**src/rtl/bcd_pkg.sv**
```systemverilog
// Shared types and constants for the digit-serial BCD adder/subtractor.
package bcd_pkg;

   typedef enum logic [1:0] {IDLE, ADD, FIX, DONE} state_e;

   typedef logic [3:0] digit_t;

   localparam digit_t BCD_NINE = 4'd9;
   localparam digit_t BCD_CORR = 4'd6;

endpackage

```
**src/rtl/bcd_serial_addsub_if.sv**
```systemverilog
// Start/done operation bus between a controller (master) and the BCD unit (slave).
interface bcd_serial_addsub_if #(
   parameter int unsigned DIGITS = 4
) ();

   logic                  start;
   logic                  sub;
   logic                  cin;
   logic [4*DIGITS-1:0]   a;
   logic [4*DIGITS-1:0]   b;
   logic                  busy;
   logic                  done;
   logic [4*DIGITS-1:0]   s;
   logic                  cout;
   logic                  neg;
   logic                  err;

   modport master (
      output start, sub, cin, a, b,
      input  busy, done, s, cout, neg, err
   );

   modport slave (
      input  start, sub, cin, a, b,
      output busy, done, s, cout, neg, err
   );

endinterface

```
**src/rtl/bcd_digit_add.sv**
```systemverilog
// One BCD digit: x + y + carry-in, corrected by +6 when the binary sum exceeds 9.
module bcd_digit_add
   import bcd_pkg::*;
(
   input  digit_t i_x,
   input  digit_t i_y,
   input  logic   i_ci,
   output digit_t o_d,
   output logic   o_co
);

   logic [4:0] w_sum;

   always_comb begin
      w_sum = {1'b0, i_x} + {1'b0, i_y} + {4'b0000, i_ci};
      o_co  = (w_sum > 5'd9);
      o_d   = o_co ? (w_sum[3:0] + BCD_CORR) : w_sum[3:0];
   end

endmodule

```
**src/rtl/bcd_serial_addsub.sv**
```systemverilog
// Digit-serial BCD add/subtract, LSD first; negative differences get a
// second nines-complement pass so s is always a magnitude.
module bcd_serial_addsub
   import bcd_pkg::*;
#(
   parameter int unsigned DIGITS = 4
) (
   input  logic                 clk,
   input  logic                 rst,
   bcd_serial_addsub_if.slave   bus
);

   localparam int unsigned W     = 4 * DIGITS;
   localparam int unsigned IDX_W = $clog2(DIGITS) + 1;
   localparam logic [IDX_W-1:0] LAST_IDX = IDX_W'(DIGITS - 1);

   state_e            r_state, w_state_nxt;
   logic [W-1:0]      r_a, r_b, r_s;
   logic [IDX_W-1:0]  r_idx;
   logic              r_sub, r_carry, r_cout, r_neg, r_err;

   digit_t            w_x, w_y, w_dig;
   logic              w_co, w_last;

   function automatic logic has_bad(input logic [W-1:0] v);
      logic bad;
      bad = 1'b0;
      for (int i = 0; i < int'(DIGITS); i++) begin
         if (v[4*i +: 4] > BCD_NINE) bad = 1'b1;
      end
      return bad;
   endfunction

   // Operands are shifted right each cycle, so digit [3:0] is always the current one.
   always_comb begin
      w_x = r_a[3:0];
      w_y = r_sub ? (BCD_NINE - r_b[3:0]) : r_b[3:0];
      if (r_state == FIX) begin
         w_x = BCD_NINE - r_s[3:0];
         w_y = '0;
      end
   end

   bcd_digit_add u_digit_add (
      .i_x  (w_x),
      .i_y  (w_y),
      .i_ci (r_carry),
      .o_d  (w_dig),
      .o_co (w_co)
   );

   assign w_last = (r_idx == LAST_IDX);

   always_comb begin
      w_state_nxt = r_state;
      case (r_state)
         IDLE:    if (bus.start) w_state_nxt = ADD;
         ADD:     if (w_last) w_state_nxt = (r_sub && !w_co) ? FIX : DONE;
         FIX:     if (w_last) w_state_nxt = DONE;
         DONE:    w_state_nxt = bus.start ? ADD : IDLE;
         default: w_state_nxt = IDLE;
      endcase
   end

   always_ff @(posedge clk or posedge rst) begin
      if (rst) begin
         r_state <= IDLE;
         r_a     <= '0;
         r_b     <= '0;
         r_s     <= '0;
         r_idx   <= '0;
         r_sub   <= 1'b0;
         r_carry <= 1'b0;
         r_cout  <= 1'b0;
         r_neg   <= 1'b0;
         r_err   <= 1'b0;
      end else begin
         r_state <= w_state_nxt;
         case (r_state)
            IDLE, DONE: begin
               if (bus.start) begin
                  r_a     <= bus.a;
                  r_b     <= bus.b;
                  r_sub   <= bus.sub;
                  r_carry <= bus.sub | bus.cin;
                  r_idx   <= '0;
                  r_err   <= has_bad(bus.a) | has_bad(bus.b);
               end
            end
            ADD: begin
               r_a     <= r_a >> 4;
               r_b     <= r_b >> 4;
               r_s     <= W'({w_dig, r_s} >> 4);
               r_carry <= w_co;
               r_idx   <= r_idx + IDX_W'(1);
               if (w_last) begin
                  r_idx   <= '0;
                  r_carry <= 1'b1;
                  r_cout  <= w_co;
                  r_neg   <= r_sub & ~w_co;
               end
            end
            FIX: begin
               r_s     <= W'({w_dig, r_s} >> 4);
               r_carry <= w_co;
               r_idx   <= r_idx + IDX_W'(1);
            end
            default: ;
         endcase
      end
   end

   assign bus.busy = (r_state == ADD) || (r_state == FIX);
   assign bus.done = (r_state == DONE);
   assign bus.s    = r_s;
   assign bus.cout = r_cout;
   assign bus.neg  = r_neg;
   assign bus.err  = r_err;

endmodule

```
**src/flat_wrapper.sv**
```systemverilog
// flat-port wrapper written by rule: the top's interface ports become plain ports
module bcd_serial_addsub_flat import bcd_pkg::*;
#(
   parameter int unsigned DIGITS = 4
)
  (clk, rst, bus_start, bus_sub, bus_cin, bus_a, bus_b, bus_busy, bus_done, bus_s, bus_cout, bus_neg, bus_err);
  bcd_serial_addsub_if #(.DIGITS(DIGITS)) bus_i ();
  input  logic clk;
  input  logic rst;
  input wire logic [$bits(bus_i.start)-1:0] bus_start;
  input wire logic [$bits(bus_i.sub)-1:0] bus_sub;
  input wire logic [$bits(bus_i.cin)-1:0] bus_cin;
  input wire logic [$bits(bus_i.a)-1:0] bus_a;
  input wire logic [$bits(bus_i.b)-1:0] bus_b;
  output wire logic [$bits(bus_i.busy)-1:0] bus_busy;
  output wire logic [$bits(bus_i.done)-1:0] bus_done;
  output wire logic [$bits(bus_i.s)-1:0] bus_s;
  output wire logic [$bits(bus_i.cout)-1:0] bus_cout;
  output wire logic [$bits(bus_i.neg)-1:0] bus_neg;
  output wire logic [$bits(bus_i.err)-1:0] bus_err;
  assign bus_i.start = bus_start;
  assign bus_i.sub = bus_sub;
  assign bus_i.cin = bus_cin;
  assign bus_i.a = bus_a;
  assign bus_i.b = bus_b;
  assign bus_busy = bus_i.busy;
  assign bus_done = bus_i.done;
  assign bus_s = bus_i.s;
  assign bus_cout = bus_i.cout;
  assign bus_neg = bus_i.neg;
  assign bus_err = bus_i.err;
  bcd_serial_addsub #(.DIGITS(DIGITS)) u_core (.clk(clk), .rst(rst), .bus(bus_i));
endmodule
```
**config.mk**
```make
export PLATFORM = asap7
export DESIGN_NAME = bcd_serial_addsub_flat
export DESIGN_NICKNAME = d
export VERILOG_FILES = /design/src/rtl/bcd_pkg.sv /design/src/rtl/bcd_serial_addsub_if.sv /design/src/rtl/bcd_digit_add.sv /design/src/rtl/bcd_serial_addsub.sv /design/src/flat_wrapper.sv
export SDC_FILE = /design/constraint.sdc
export NUM_CORES = 1
export LEC_CHECK = 0
export BUFFER_PORTS_ARGS = -buffer_cell BUFx2_ASAP7_75t_R
export CAP_MARGIN = 20
export CORE_UTILIZATION = 54
export CORNER = TC
export DETAILED_ROUTE_END_ITERATION = 12
export PLACE_DENSITY = 0.78
export SLEW_MARGIN = 20
export SYNTH_ARGS = -nofsm -noshare
export SYNTH_HDL_FRONTEND = slang
export SYNTH_SLANG_ARGS = --single-unit
```
**constraint.sdc**
```tcl
# times in ps, capacitances in fF
create_clock -name clk -period 1060 [get_ports clk]
set_input_delay 106 -clock clk [delete_from_list [all_inputs] [get_ports clk]]
set_output_delay 106 -clock clk [all_outputs]
set_load 3 [all_outputs]
```
==> metrics.yaml, run 1 <==
logic_synthesis:
  yosys.area.top_type: "DFFASRHQNx1"
  synth_seq_cells: 58
  ys_seq_area_share_pct: 46.5
  synth.cell_area_sq_um: 47.3
  synth_cells: 323
  avgSynthCellArea_sq_um: 0.147
  yosysUniqueCellTypes: 32
  synthTopCellsByArea: "DFFASRHQNx1, OA211x2, NAND2x1"
  yosysMostFrequentCell: "DFFASRHQNx1"
  synth_top_area_share_pct: 46.5
  ys.flop_type: "DFFASRHQNx1"
  async_flop_share_pct: 100
  synth_top_cells_by_count: "DFFASRHQNx1, INVx1, NAND2x1"
  ys_warn_count: 1
place:
  dpl_cell_area_sq_um: 54.4
  dp_hpwl_um: 652
  dp_slack_ps: 430
  port-buffer-count: 57
  place.gp.congestion: 0.575
  placed_cells: 485
hold_path:
  hold_path_class: "input pin to async pin"
cts:
  postCtsSetupRepairBufs: 0
  cts_tree: "done"
  clock_path_buffers: 2
  hold_buffers: 0
  cts_resized: 0
  worstSkewPairLatency_ps: 61
  cts_buffers: 9
  root_buffer: "BUFx2"
  cts-htree-levels: 3
  clkSinkCount: 58
  clk_pin_slew_worst_paths_ps: 29
critical_path:
  end_kind: "flop"
  worst_path_max_delay_cell: "FAx1"
  slowest_delay_ps: 106
  cp.arrival_ps: 674
  reg2reg_depth: 12
  critPathBufInv: 1
  path_max_fanout: 24
  cp.required_ps: 1102
  crit_cells: 12
  crit_path_cell_trace: "INVx2 > NAND2x1 > OA21x2 > FAx1 > MAJx2 > OA21x2 > OR2x2 > MAJx2 > FAx1 > OR2x2 > OA31x2 > OAI22x1"
  setup.worst_path.start_class: "flop"
  rr_endpoint: "u_core.bus.neg"
  r2r_start: "u_core.r_state[1]"
  path_delay_family: "adder cells"
  critPathKind: "flop to flop"
  rrSetupSlack_ps: 428
timing:
  hold-worst-slack_ps: 53.0
  worst_slew_pin_slew_ps: 185
  finalCritPeriodShare_pct: 59.6
  setup_tns_ps: 0
  fin_ws_ps: 428
  period_needed_ps: 632
  fmaxAchievable_mhz: 1580
  fin_worst_skew_ps: 5.12
  finalSetupViolations: 0
  slew_violations: 0
  hold_viol: 0
  max_slew_margin_pct: 42.2
  rsz0062_at_grt: "false"
die:
  die_area_sq_um: 129
  die_y_um: 11.4
  coreArea_sq_um: 85.3
  ios: 58
  initial_core_util_pct: 55.5
  die_x_um: 11.4
  num_rows: 34
global_routing:
  grt_pass1_wl_mm: 1.43
  grtUsageTotal_pct: 8.86
  grt_pass1_vias: 3109
  grt_overflow: 0
  grt_max_degree: 64
routing:
  wl_per_cell_um: 1.75
  antenna_left: 0
  drt_iter0_drc: 106
  dr_total_vias: 3377
  m3_length_um: 443
  dr.pass1.iters: 5
  top_layer: "M5"
  drcViolationCount: 0
  drt_wl_total_um: 880
  via_per_inst: 6.71
  wl_m4_um: 95
  drt-m2-wl_um: 302
power:
  combPwrFrac_pct: 62.9
  p_leak_nw: 34.4
  clkPwrFrac_pct: 9.4
  switching_power_uw: 199
  internal-power_uw: 271
  finalPower_uw: 470
  power_frac_seq_pct: 27.7
  ir_worst_vdd_uv: 2910
  switching_share_pct: 42.4
  power.density_nw_per_um2: 8330
layout:
  fin_cells: 503
  n_fill_cell: 469
  num_antenna_cells: 0
  area_growth_pct: 19.2
  final_area_sq_um: 56.4
  nNetsFinal: 469
  utilization_pct: 66.2
  drive_gt1_share_pct: 37.5
run:
  cap_violations: 0
run_status:
  status: "finished clean"
[cells in the final DEF (no fill, tap or decap), types with 7 or more instances in the layout]
cell and n:
AO21x1 19, AO32x1 8, AND2x2 7, OA211x2 29, OA21x2 31, AOI21x1 25
DFFASRHQNx1 58, INVx1 38, BUFx2 69, NAND2x1 38, TIEHIx1 58
[worst max path at each step]
stage | end | start | slack, ps
6_report | u_core.bus.neg | u_core.r_state[1] | 428
5_1_grt | u_core.bus.neg | u_core.r_state[1] | 409
4_1_cts | u_core.bus.neg | u_core.r_state[1] | 432
3_5_place_dp | u_core.bus.neg | u_core.r_state[1] | 430
3_3_place_gp | u_core.bus.neg | u_core.r_state[1] | 444
2_1_floorplan | u_core.bus.neg | u_core.r_state[1] | 516
[cell type report]
| cell class | instances | area (sq um) | share of cell area, % |
|---|---|---|---|
| inverter | 40 | 1.78 | 3.15 |
| multi-input combinational | 203 | 21.8 | 38.7 |
| clock buffer | 15 | 1.43 | 2.53 |
| tap | 68 | 1.98 | 3.51 |
| sequential | 58 | 22.0 | 39.0 |
| timing repair buffer | 60 | 4.80 | 8.50 |
| clock inverter | 1 | 0.0729 | 0.129 |
| tie | 58 | 2.54 | 4.50 |
[metal layers]
| layer | up-vias | GRT usage [%] |
|---|---|---|
| M1 | 1264 | - |
| M2 | 1839 | 19.1 |
| M3 | 232 | 18.3 |
| M4 | 42 | 2.75 |
| M5 | 0 | 3.31 |
| M6 | 0 | 0 |
| M7 | - | 0 |
[power groups by stage]
stage | clock network [mW] | logic, mW | registers (mW)
2_1_floorplan | 0 | 0.274 | 0.126
3_3_place_gp | 0 | 0.290 | 0.132
3_5_place_dp | 0 | 0.296 | 0.132
4_1_cts | 0.0449 | 0.296 | 0.130
5_1_grt | 0.0467 | 0.310 | 0.132
6_report | 0.0443 | 0.296 | 0.130
[cells by family after synthesis]
group	Yosys count	synth area share, %
AOI/OAI and AO/OA	124	29.4
and+or+nand+nor	68	13.1
buffers and inverters	61	7.30
DFF	58	46.5
adders and majority gates	6	1.97
xor gates and xnor gates	5	1.69
other	1	0.0924
[worst register-to-register path, stage by stage, from the launching register on]
cell and delay [ps]:
DFFASRHQNx1 91, INVx2 29, NAND2x1 90, OA21x2 51
FAx1 31, MAJx2 39, OA21x2 22, OR2x2 25
MAJx2 29, FAx1 106, OR2x2 48, OA31x2 35
OAI22x1 18
[sequential cells by signal, indices dropped and copies added (netlist names)]
register,flops
u_core.bus.neg,1
u_core.bus.err,1
u_core.r_a,16
u_core.r_state,2
u_core.bus.s,16
u_core.r_b,16
u_core.r_sub,1
u_core.r_carry,1
u_core.r_idx,3
u_core.bus.cout,1
Power figures use the tool's default switching activity.
==> run 2, diff against run 1 <==
--- a/config.mk
+++ b/config.mk
@@ -5,9 +5,10 @@
 export SDC_FILE = /design/constraint.sdc
 export NUM_CORES = 1
 export LEC_CHECK = 0
+export ABC_AREA = 1
 export BUFFER_PORTS_ARGS = -buffer_cell BUFx2_ASAP7_75t_R
 export CAP_MARGIN = 20
-export CORE_UTILIZATION = 54
+export CORE_UTILIZATION = 52
 export CORNER = TC
 export DETAILED_ROUTE_END_ITERATION = 12
 export PLACE_DENSITY = 0.78
==> constraint.sdc (replaced) <==
# times in ps, capacitances in fF
create_clock -name clk -period 555 [get_ports clk]
set_input_delay 55.5 -clock clk [delete_from_list [all_inputs] [get_ports clk]]
set_output_delay 55.5 -clock clk [all_outputs]
set_load 3 [all_outputs]
==> run 2 against run 1 <==
- total power is 94% higher
- via count increased by 2.6%
- sequential share of layout area fell by 2.1 points
- sequential power up 89%
- critical path type unchanged
- critical endpoint is now u_core.r_carry
- largest cell class is now multi-input gates
==> metrics.yaml, run 2 <==
hold_path:
  hold_path_class: "input pin to flop"
  hold_start: "bus_b[12]"
place:
  place.gp.congestion: 0.552  # -4.1%
  port-buffer-count: 57  # unchanged
  dp_hpwl_um: 675  # +3.6%
  dpl_cell_area_sq_um: 57.3  # +5.4%
  placed_cells: 539  # +11%
die:
  num_rows: 35  # +2.9%
  initial_core_util_pct: 54.0  # -1.5 points
  coreArea_sq_um: 91.9  # +7.7%
  die_area_sq_um: 139  # +7.3%
  die_x_um: 11.8  # +3.6%
  die_y_um: 11.8  # +3.6%
  ios: 58  # unchanged
logic_synthesis:
  yosysMostFrequentCell: "NOR2x1"
  ys_warn_count: 1  # unchanged
  synth.cell_area_sq_um: 49.6  # +4.9%
  synth_top_area_share_pct: 44.3  # -2.2 points
  synthTopCellsByArea: "DFFASRHQNx1, NOR2x1, AO21x1"
  synth_seq_cells: 58  # unchanged
  ys.flop_type: "DFFASRHQNx1"
  async_flop_share_pct: 100  # unchanged
  synth_top_cells_by_count: "NOR2x1, AO21x1, DFFASRHQNx1"
  yosysUniqueCellTypes: 30  # -6.3%
  avgSynthCellArea_sq_um: 0.135  # -8.2%
  synth_cells: 369  # +14%
  yosys.area.top_type: "DFFASRHQNx1"
  ys_seq_area_share_pct: 44.3  # -2.2 points
layout:
  nNetsFinal: 522  # +11%
  utilization_pct: 64.9  # -1.3 points
  final_area_sq_um: 59.6  # +5.6%
  num_antenna_cells: 0  # unchanged
  layout_common_cells: "NOR2x1, AO21x1, BUFx2"
  mostFrequentLayoutCell: "NOR2x1"
  drive_gt1_share_pct: 22.5  # -15 points
  fin_cells: 558  # +11%
  area_growth_pct: 20.1
cts:
  clkSinkCount: 58  # unchanged
  cts_buffers: 9  # unchanged
  postCtsSetupRepairBufs: 0  # unchanged
  clk_pin_slew_worst_paths_ps: 31  # about the same
  root_buffer: "BUFx2"
  cts-htree-levels: 3  # unchanged
  clock_path_buffers: 2  # unchanged
  cts_resized: 0  # unchanged
  hold_buffers: 0  # unchanged
  cts_tree: "done"
  worstSkewPairLatency_ps: 63  # +3 ps
critical_path:
  cp.arrival_ps: 535  # -139 ps
  startpoint: "u_core.r_state[0]"
  r2r_start: "u_core.r_state[0]"
  path_max_fanout: 10  # -58%
  end_kind: "flop"
  critPathKind: "flop to flop"
  setup.worst_path.start_class: "flop"
  cp.required_ps: 601  # -501 ps
timing:
  max_slew_margin_pct: 57.4  # +15 points
  rsz0062_at_grt: "false"
  slew_violations: 0  # unchanged
  fin_worst_skew_ps: 5.87  # +0.744 ps
  hold-worst-slack_ps: 10.4  # -42.6 ps
  finalSetupViolations: 0  # unchanged
  period_needed_ps: 489  # -143 ps
  finalCritPeriodShare_pct: 88.1  # +28 points
  setup_tns_ps: 0  # unchanged
  fmaxAchievable_mhz: 2050  # +29%
  worst_slew_pin_slew_ps: 136  # -48.6 ps
  hold_viol: 0  # unchanged
power:
  p_leak_nw: 36.9  # +7.4%
  combPwrFrac_pct: 63.1  # +0.2 points
  switching_share_pct: 47.6  # +5.2 points
  clkPwrFrac_pct: 9.9  # +0.5 points
  internal-power_uw: 477  # +76%
  switching_power_uw: 433  # +120%
  power_frac_seq_pct: 27.0  # -0.7 points
  power.density_nw_per_um2: 15300  # +83%
  ir_worst_vdd_uv: 6100  # +110%
global_routing:
  grt_max_degree: 59  # -7.8%
  grt_pass1_wl_mm: 1.49  # +4.4%
  grt_pass1_vias: 3204  # +3.1%
  grt_overflow: 0  # unchanged
  grtUsageTotal_pct: 8.39  # -0.47 points
run:
  cap_violations: 0  # unchanged
run_status:
  status: "finished clean"
routing:
  dr.pass1.iters: 2  # -3
  wl_per_cell_um: 1.59  # -8.8%
  drcViolationCount: 0  # unchanged
  antenna_left: 0  # unchanged
  drt_iter0_drc: 101  # -4.7%
  via_per_inst: 6.21  # -7.5%
  dr_total_vias: 3464  # +2.6%
  drt_wl_total_um: 890  # +1.1%
[run 2: cell count changes after synthesis, sizes merged, moves of 3 or more]
cell	delta
MAJ	-4
OR3	-3
OA21	-26
OAI21	+17
AO21	+53
NAND2	-24
AOI21	-16
OR2	-5
AND3	+6
OA211	-29
INV	+10
XOR2	+3
NOR2	+76
[run 2: final cells by class]
cell class | instances | area [sq um]
inverters | 50 | 2.29
clock buffers | 13 | 1.39
fillers | 510 | 32.3
flip-flops and latches | 58 | 22.0
multi-input cells | 241 | 23.8
tie cells | 58 | 2.54
clock inverters | 3 | 0.233
well taps | 70 | 2.04
repair buffers | 65 | 5.31
[run 2: routing by layer]
layer	vias to the layer above	global-route usage (%)	part of all wire (%)	wire, um
M1	1362	-	-	-
M2	1847	20.2	38	339
M3	211	15.0	46	406
M4	44	2.81	11	98
M5	0	3.69	5.2	46
M6	0	0	0	0
M7	-	0	0	0
[run 2: critical path, cell delays in order, from the launching register on]
cell and delay [ps]:
DFFASRHQNx1 70, INVx3 22, NOR2x2 29, NOR2x1 15, AO21x1 27, FAx1 40
INVx1 20, AOI21x1 21, NOR2x1 26, NOR2x1 19, FAx1 72, INVx1 27
OAI21x1 40, NOR2x1 24, OAI22x1 16
[run 2: power by group through the flow]
stage / Sequential (mW) / Clock (mW) / Combinational (mW)
floorplan: 0.236 / 0 / 0.522
global placement: 0.249 / 0 / 0.565
detailed placement: 0.250 / 0 / 0.570
CTS: 0.246 / 0.0913 / 0.573
global route: 0.249 / 0.0952 / 0.604
finish: 0.246 / 0.0902 / 0.575
[run 2: cell families after synthesis]
group,after synthesis,synth area share (%)
buf+inv,69,7.64
simple gates,114,21.3
other cells,1,0.0881
compound gates,118,23.6
xor+xnor,7,2.26
fa+ha+maj,2,0.822
flops,58,44.3
[run 2: path summary, 6_finish.rpt]
| kind | depth (start not counted) | slack, ps | to |
|---|---|---|---|
| worst max-delay path | 14 | 66 | u_core.r_carry |
| worst min-delay path | 2 | 10 | u_core.r_b[12] |
| worst max register to register | 14 | 66 | u_core.r_carry |
| worst min register to register | 1 | 58 | u_core.bus.err |
| max in group asynchronous | 4 | 471 | u_core.r_a[1] |
| min in group asynchronous | 3 | 15 | u_core.bus.s[8] |
[run 2: per-stage QoR]
step           total power [mW]  worst slack, ps
6_report                  0.911             66.1
5_1_grt                   0.948             47.1
4_1_cts                   0.911             70.7
3_5_place_dp              0.820             71.0
3_3_place_gp              0.814             80.1
2_1_floorplan             0.758             90.2
==> run 3, diff against run 2 <==
--- a/config.mk
+++ b/config.mk
@@ -5,14 +5,13 @@
 export SDC_FILE = /design/constraint.sdc
 export NUM_CORES = 1
 export LEC_CHECK = 0
-export ABC_AREA = 1
 export BUFFER_PORTS_ARGS = -buffer_cell BUFx2_ASAP7_75t_R
 export CAP_MARGIN = 20
 export CORE_UTILIZATION = 52
 export CORNER = TC
 export DETAILED_ROUTE_END_ITERATION = 12
 export PLACE_DENSITY = 0.78
-export SLEW_MARGIN = 20
+export SLEW_MARGIN = 25
 export SYNTH_ARGS = -nofsm -noshare
 export SYNTH_HDL_FRONTEND = slang
 export SYNTH_SLANG_ARGS = --single-unit
==> constraint.sdc (replaced) <==
# times in ps, capacitances in fF
create_clock -name clk -period 410 [get_ports clk]
set_input_delay 41 -clock clk [delete_from_list [all_inputs] [get_ports clk]]
set_output_delay 41 -clock clk [all_outputs]
set_load 3 [all_outputs]
==> run 3 against run 2 <==
- highest routed layer unchanged
- wire length is 4.0% higher
- critical endpoint is now u_core.bus.s[15]
- critical path type unchanged
- sequential share of layout area grew 0.11 points
- final cell count is 3.4% lower
- the flow now finishes with violations (setup timing)
- setup slack got worse by 99 ps
==> metrics.yaml, run 3 (synthesis gave the netlist of run 1 again) <==
run_status:
  status: "finished with violations"
  violations: "setup timing"
cts:
  cts-htree-levels: 3  # unchanged
  cts_resized: 0  # unchanged
  root_buffer: "BUFx2"
  worstSkewPairLatency_ps: 63  # about the same
  cts_buffers: 9  # unchanged
  clk_pin_slew_worst_paths_ps: 33  # +3 ps
  cts_tree: "done"
  clock_path_buffers: 2  # unchanged
  clkSinkCount: 58  # unchanged
power:
  ir_worst_vdd_uv: 6770  # +11%
  power.density_nw_per_um2: 21800  # +43%
  p_leak_nw: 38.7  # +4.8%
routing:
  drt_iter0_drc: 112  # +11%
  wl_per_cell_um: 1.72  # +7.7%
  m3_length_um: 475  # +17%
  via_per_inst: 6.62  # +6.7%
  drt-m2-wl_um: 311  # -8.3%
  dr.pass1.iters: 4  # +2
  drt_wl_total_um: 926  # +4.0%
  drcViolationCount: 0  # unchanged
  wl_m4_um: 100  # +2.0%
  dr_total_vias: 3569  # +3.0%
  antenna_left: 0  # unchanged
die:
  die_area_sq_um: 133  # -3.9%
  initial_core_util_pct: 52.7  # -1.4 points
  coreArea_sq_um: 89.8  # -2.2%
  ios: 58  # unchanged
  die_y_um: 11.5  # -2.0%
  num_rows: 35  # unchanged
  die_x_um: 11.5  # -2.0%
layout:
  final_area_sq_um: 59.4  # -0.29%
  nNetsFinal: 503  # -3.6%
  num_antenna_cells: 0  # unchanged
  area_growth_pct: 25.6
  mostFrequentLayoutCell: "BUFx2"
  seqCellArea_sq_um: 22.0  # unchanged
  drive_gt1_share_pct: 42.2  # +20 points
  multiInputGateArea_sq_um: 21.9  # -8.1%
  n_fill_cell: 517  # +1.4%
  layout_common_cells: "BUFx2, DFFASRHQNx1, TIEHIx1"
place:
  place.gp.congestion: 0.539  # -2.4%
  port-buffer-count: 57  # unchanged
  dpl_cell_area_sq_um: 56.8  # -0.97%
  dp_slack_ps: -37.0  # -108 ps
  dp_hpwl_um: 684  # +1.3%
timing:
  period_needed_ps: 443  # -46.1 ps
  rsz0062_at_grt: "true"
  finalSetupViolations: 7  # +7
  fin_ws_ps: -32.8  # -98.9 ps
  worst_slew_pin_slew_ps: 169  # +32.6 ps
  finalCritPeriodShare_pct: 108  # +20 points
  hold_viol: 0  # unchanged
  hold-worst-slack_ps: 9.75  # -0.652 ps
  fin_worst_skew_ps: 5.48  # -0.385 ps
  fmaxAchievable_mhz: 2260  # +10%
  slew_violations: 0  # unchanged
  max_slew_margin_pct: 47.2  # -10 points
global_routing:
  grt_overflow: 0  # unchanged
  grtUsageTotal_pct: 8.84  # +0.45 points
  grt_max_degree: 64  # +8.5%
  grt_pass1_wl_mm: 1.55  # +3.6%
  grt_pass1_vias: 3435  # +7.2%
critical_path:
  cp.arrival_ps: 502  # -33 ps
  end_kind: "flop"
  path_max_fanout: 5  # -5
  cp.required_ps: 469  # -132 ps
  critPathKind: "flop to flop"
  setup.worst_path.start_class: "flop"
run:
  cap_violations: 0  # unchanged
hold_path:
  hold_path_class: "input pin to async pin"
run 3: changes by cell type in the layout (fill, tap and decap cells not counted), sizes merged, moves of 6 or more:
cell,change
OA21,+26
NAND2,+24
BUF,+27
OAI21,-17
AO21,-53
AOI21,+16
NOR2,-76
OA211,+29
AND3,-6
INV,-8
run 3: critical path: stages (launching register included):
cell         delay, ps
DFFASRHQNx1         79
INVx5               14
NAND2x2             13
NAND2x1             13
OA21x2              25
FAx1                26
MAJx2               37
OA21x2              19
OR2x2               22
MAJx2               27
FAx1                45
BUFx3               30
NOR2x1              11
OA211x2             38
AO221x2             35
run 3: metrics by stage:
| step | instances | TNS, ps | utilization, % | total power, mW |
|---|---|---|---|---|
| floorplan | 380 | -703 | - | 1.04 |
| global placement | 506 | -160 | 62.6 | 1.16 |
| detailed placement | 508 | -193 | 63.2 | 1.17 |
| CTS | 537 | -153 | 66.0 | 1.30 |
| global route | 539 | -262 | 66.2 | 1.35 |
| finish | 539 | -169 | 66.2 | 1.30 |
run 3: layout make-up:
| class | count | area share (%) |
|---|---|---|
| clock inverters | 5 | 0.711 |
| well taps | 70 | 3.43 |
| clock buffers | 11 | 1.79 |
| inverters | 40 | 3.07 |
| multi-input cells | 203 | 36.8 |
| flip-flops and latches | 58 | 37.0 |
| repair buffers | 94 | 12.9 |
| tie cells | 58 | 4.27 |
run 3: where the power goes:
part           total (mW)  switching [mW]  internal [mW]
Combinational       0.852           0.422          0.430
Sequential          0.329          0.0526          0.277
Clock               0.117          0.0688         0.0478
run 3: timing repair:
item,in CTS,in global routing
setup buffers,3,2
hold endpoints to repair,26,0
setup endpoints to repair,7,7
pin swaps,5,2
hold buffers,10,0
run 3: path summary, 6_finish.rpt:
check | start | endpoint | slack [ps] | depth (start not counted)
worst max register to register | u_core.r_state[1] | u_core.bus.s[15] | -33 | 14
max in group asynchronous | rst | u_core.r_b[8] | 326 | 4
min in group clk | bus_b[14] | u_core.r_b[14] | 12 | 3
worst min-delay path | rst | u_core.r_idx[0] | 10 | 3
worst max-delay path | u_core.r_state[1] | u_core.bus.s[15] | -33 | 14
worst min register to register | u_core.r_a[7] | u_core.r_a[7] | 55 | 1
run 3: routing by layer:
metal  global-route usage (%)  vias to the layer above  part of all wire [%]
M4                       2.96                       45                    11
M2                       18.3                     1959                    34
M1                          -                     1332                     -
M6                          0                        0                     0
M3                       18.5                      233                    51
M5                       3.44                        0                   4.2
M7                          0                        -                     0
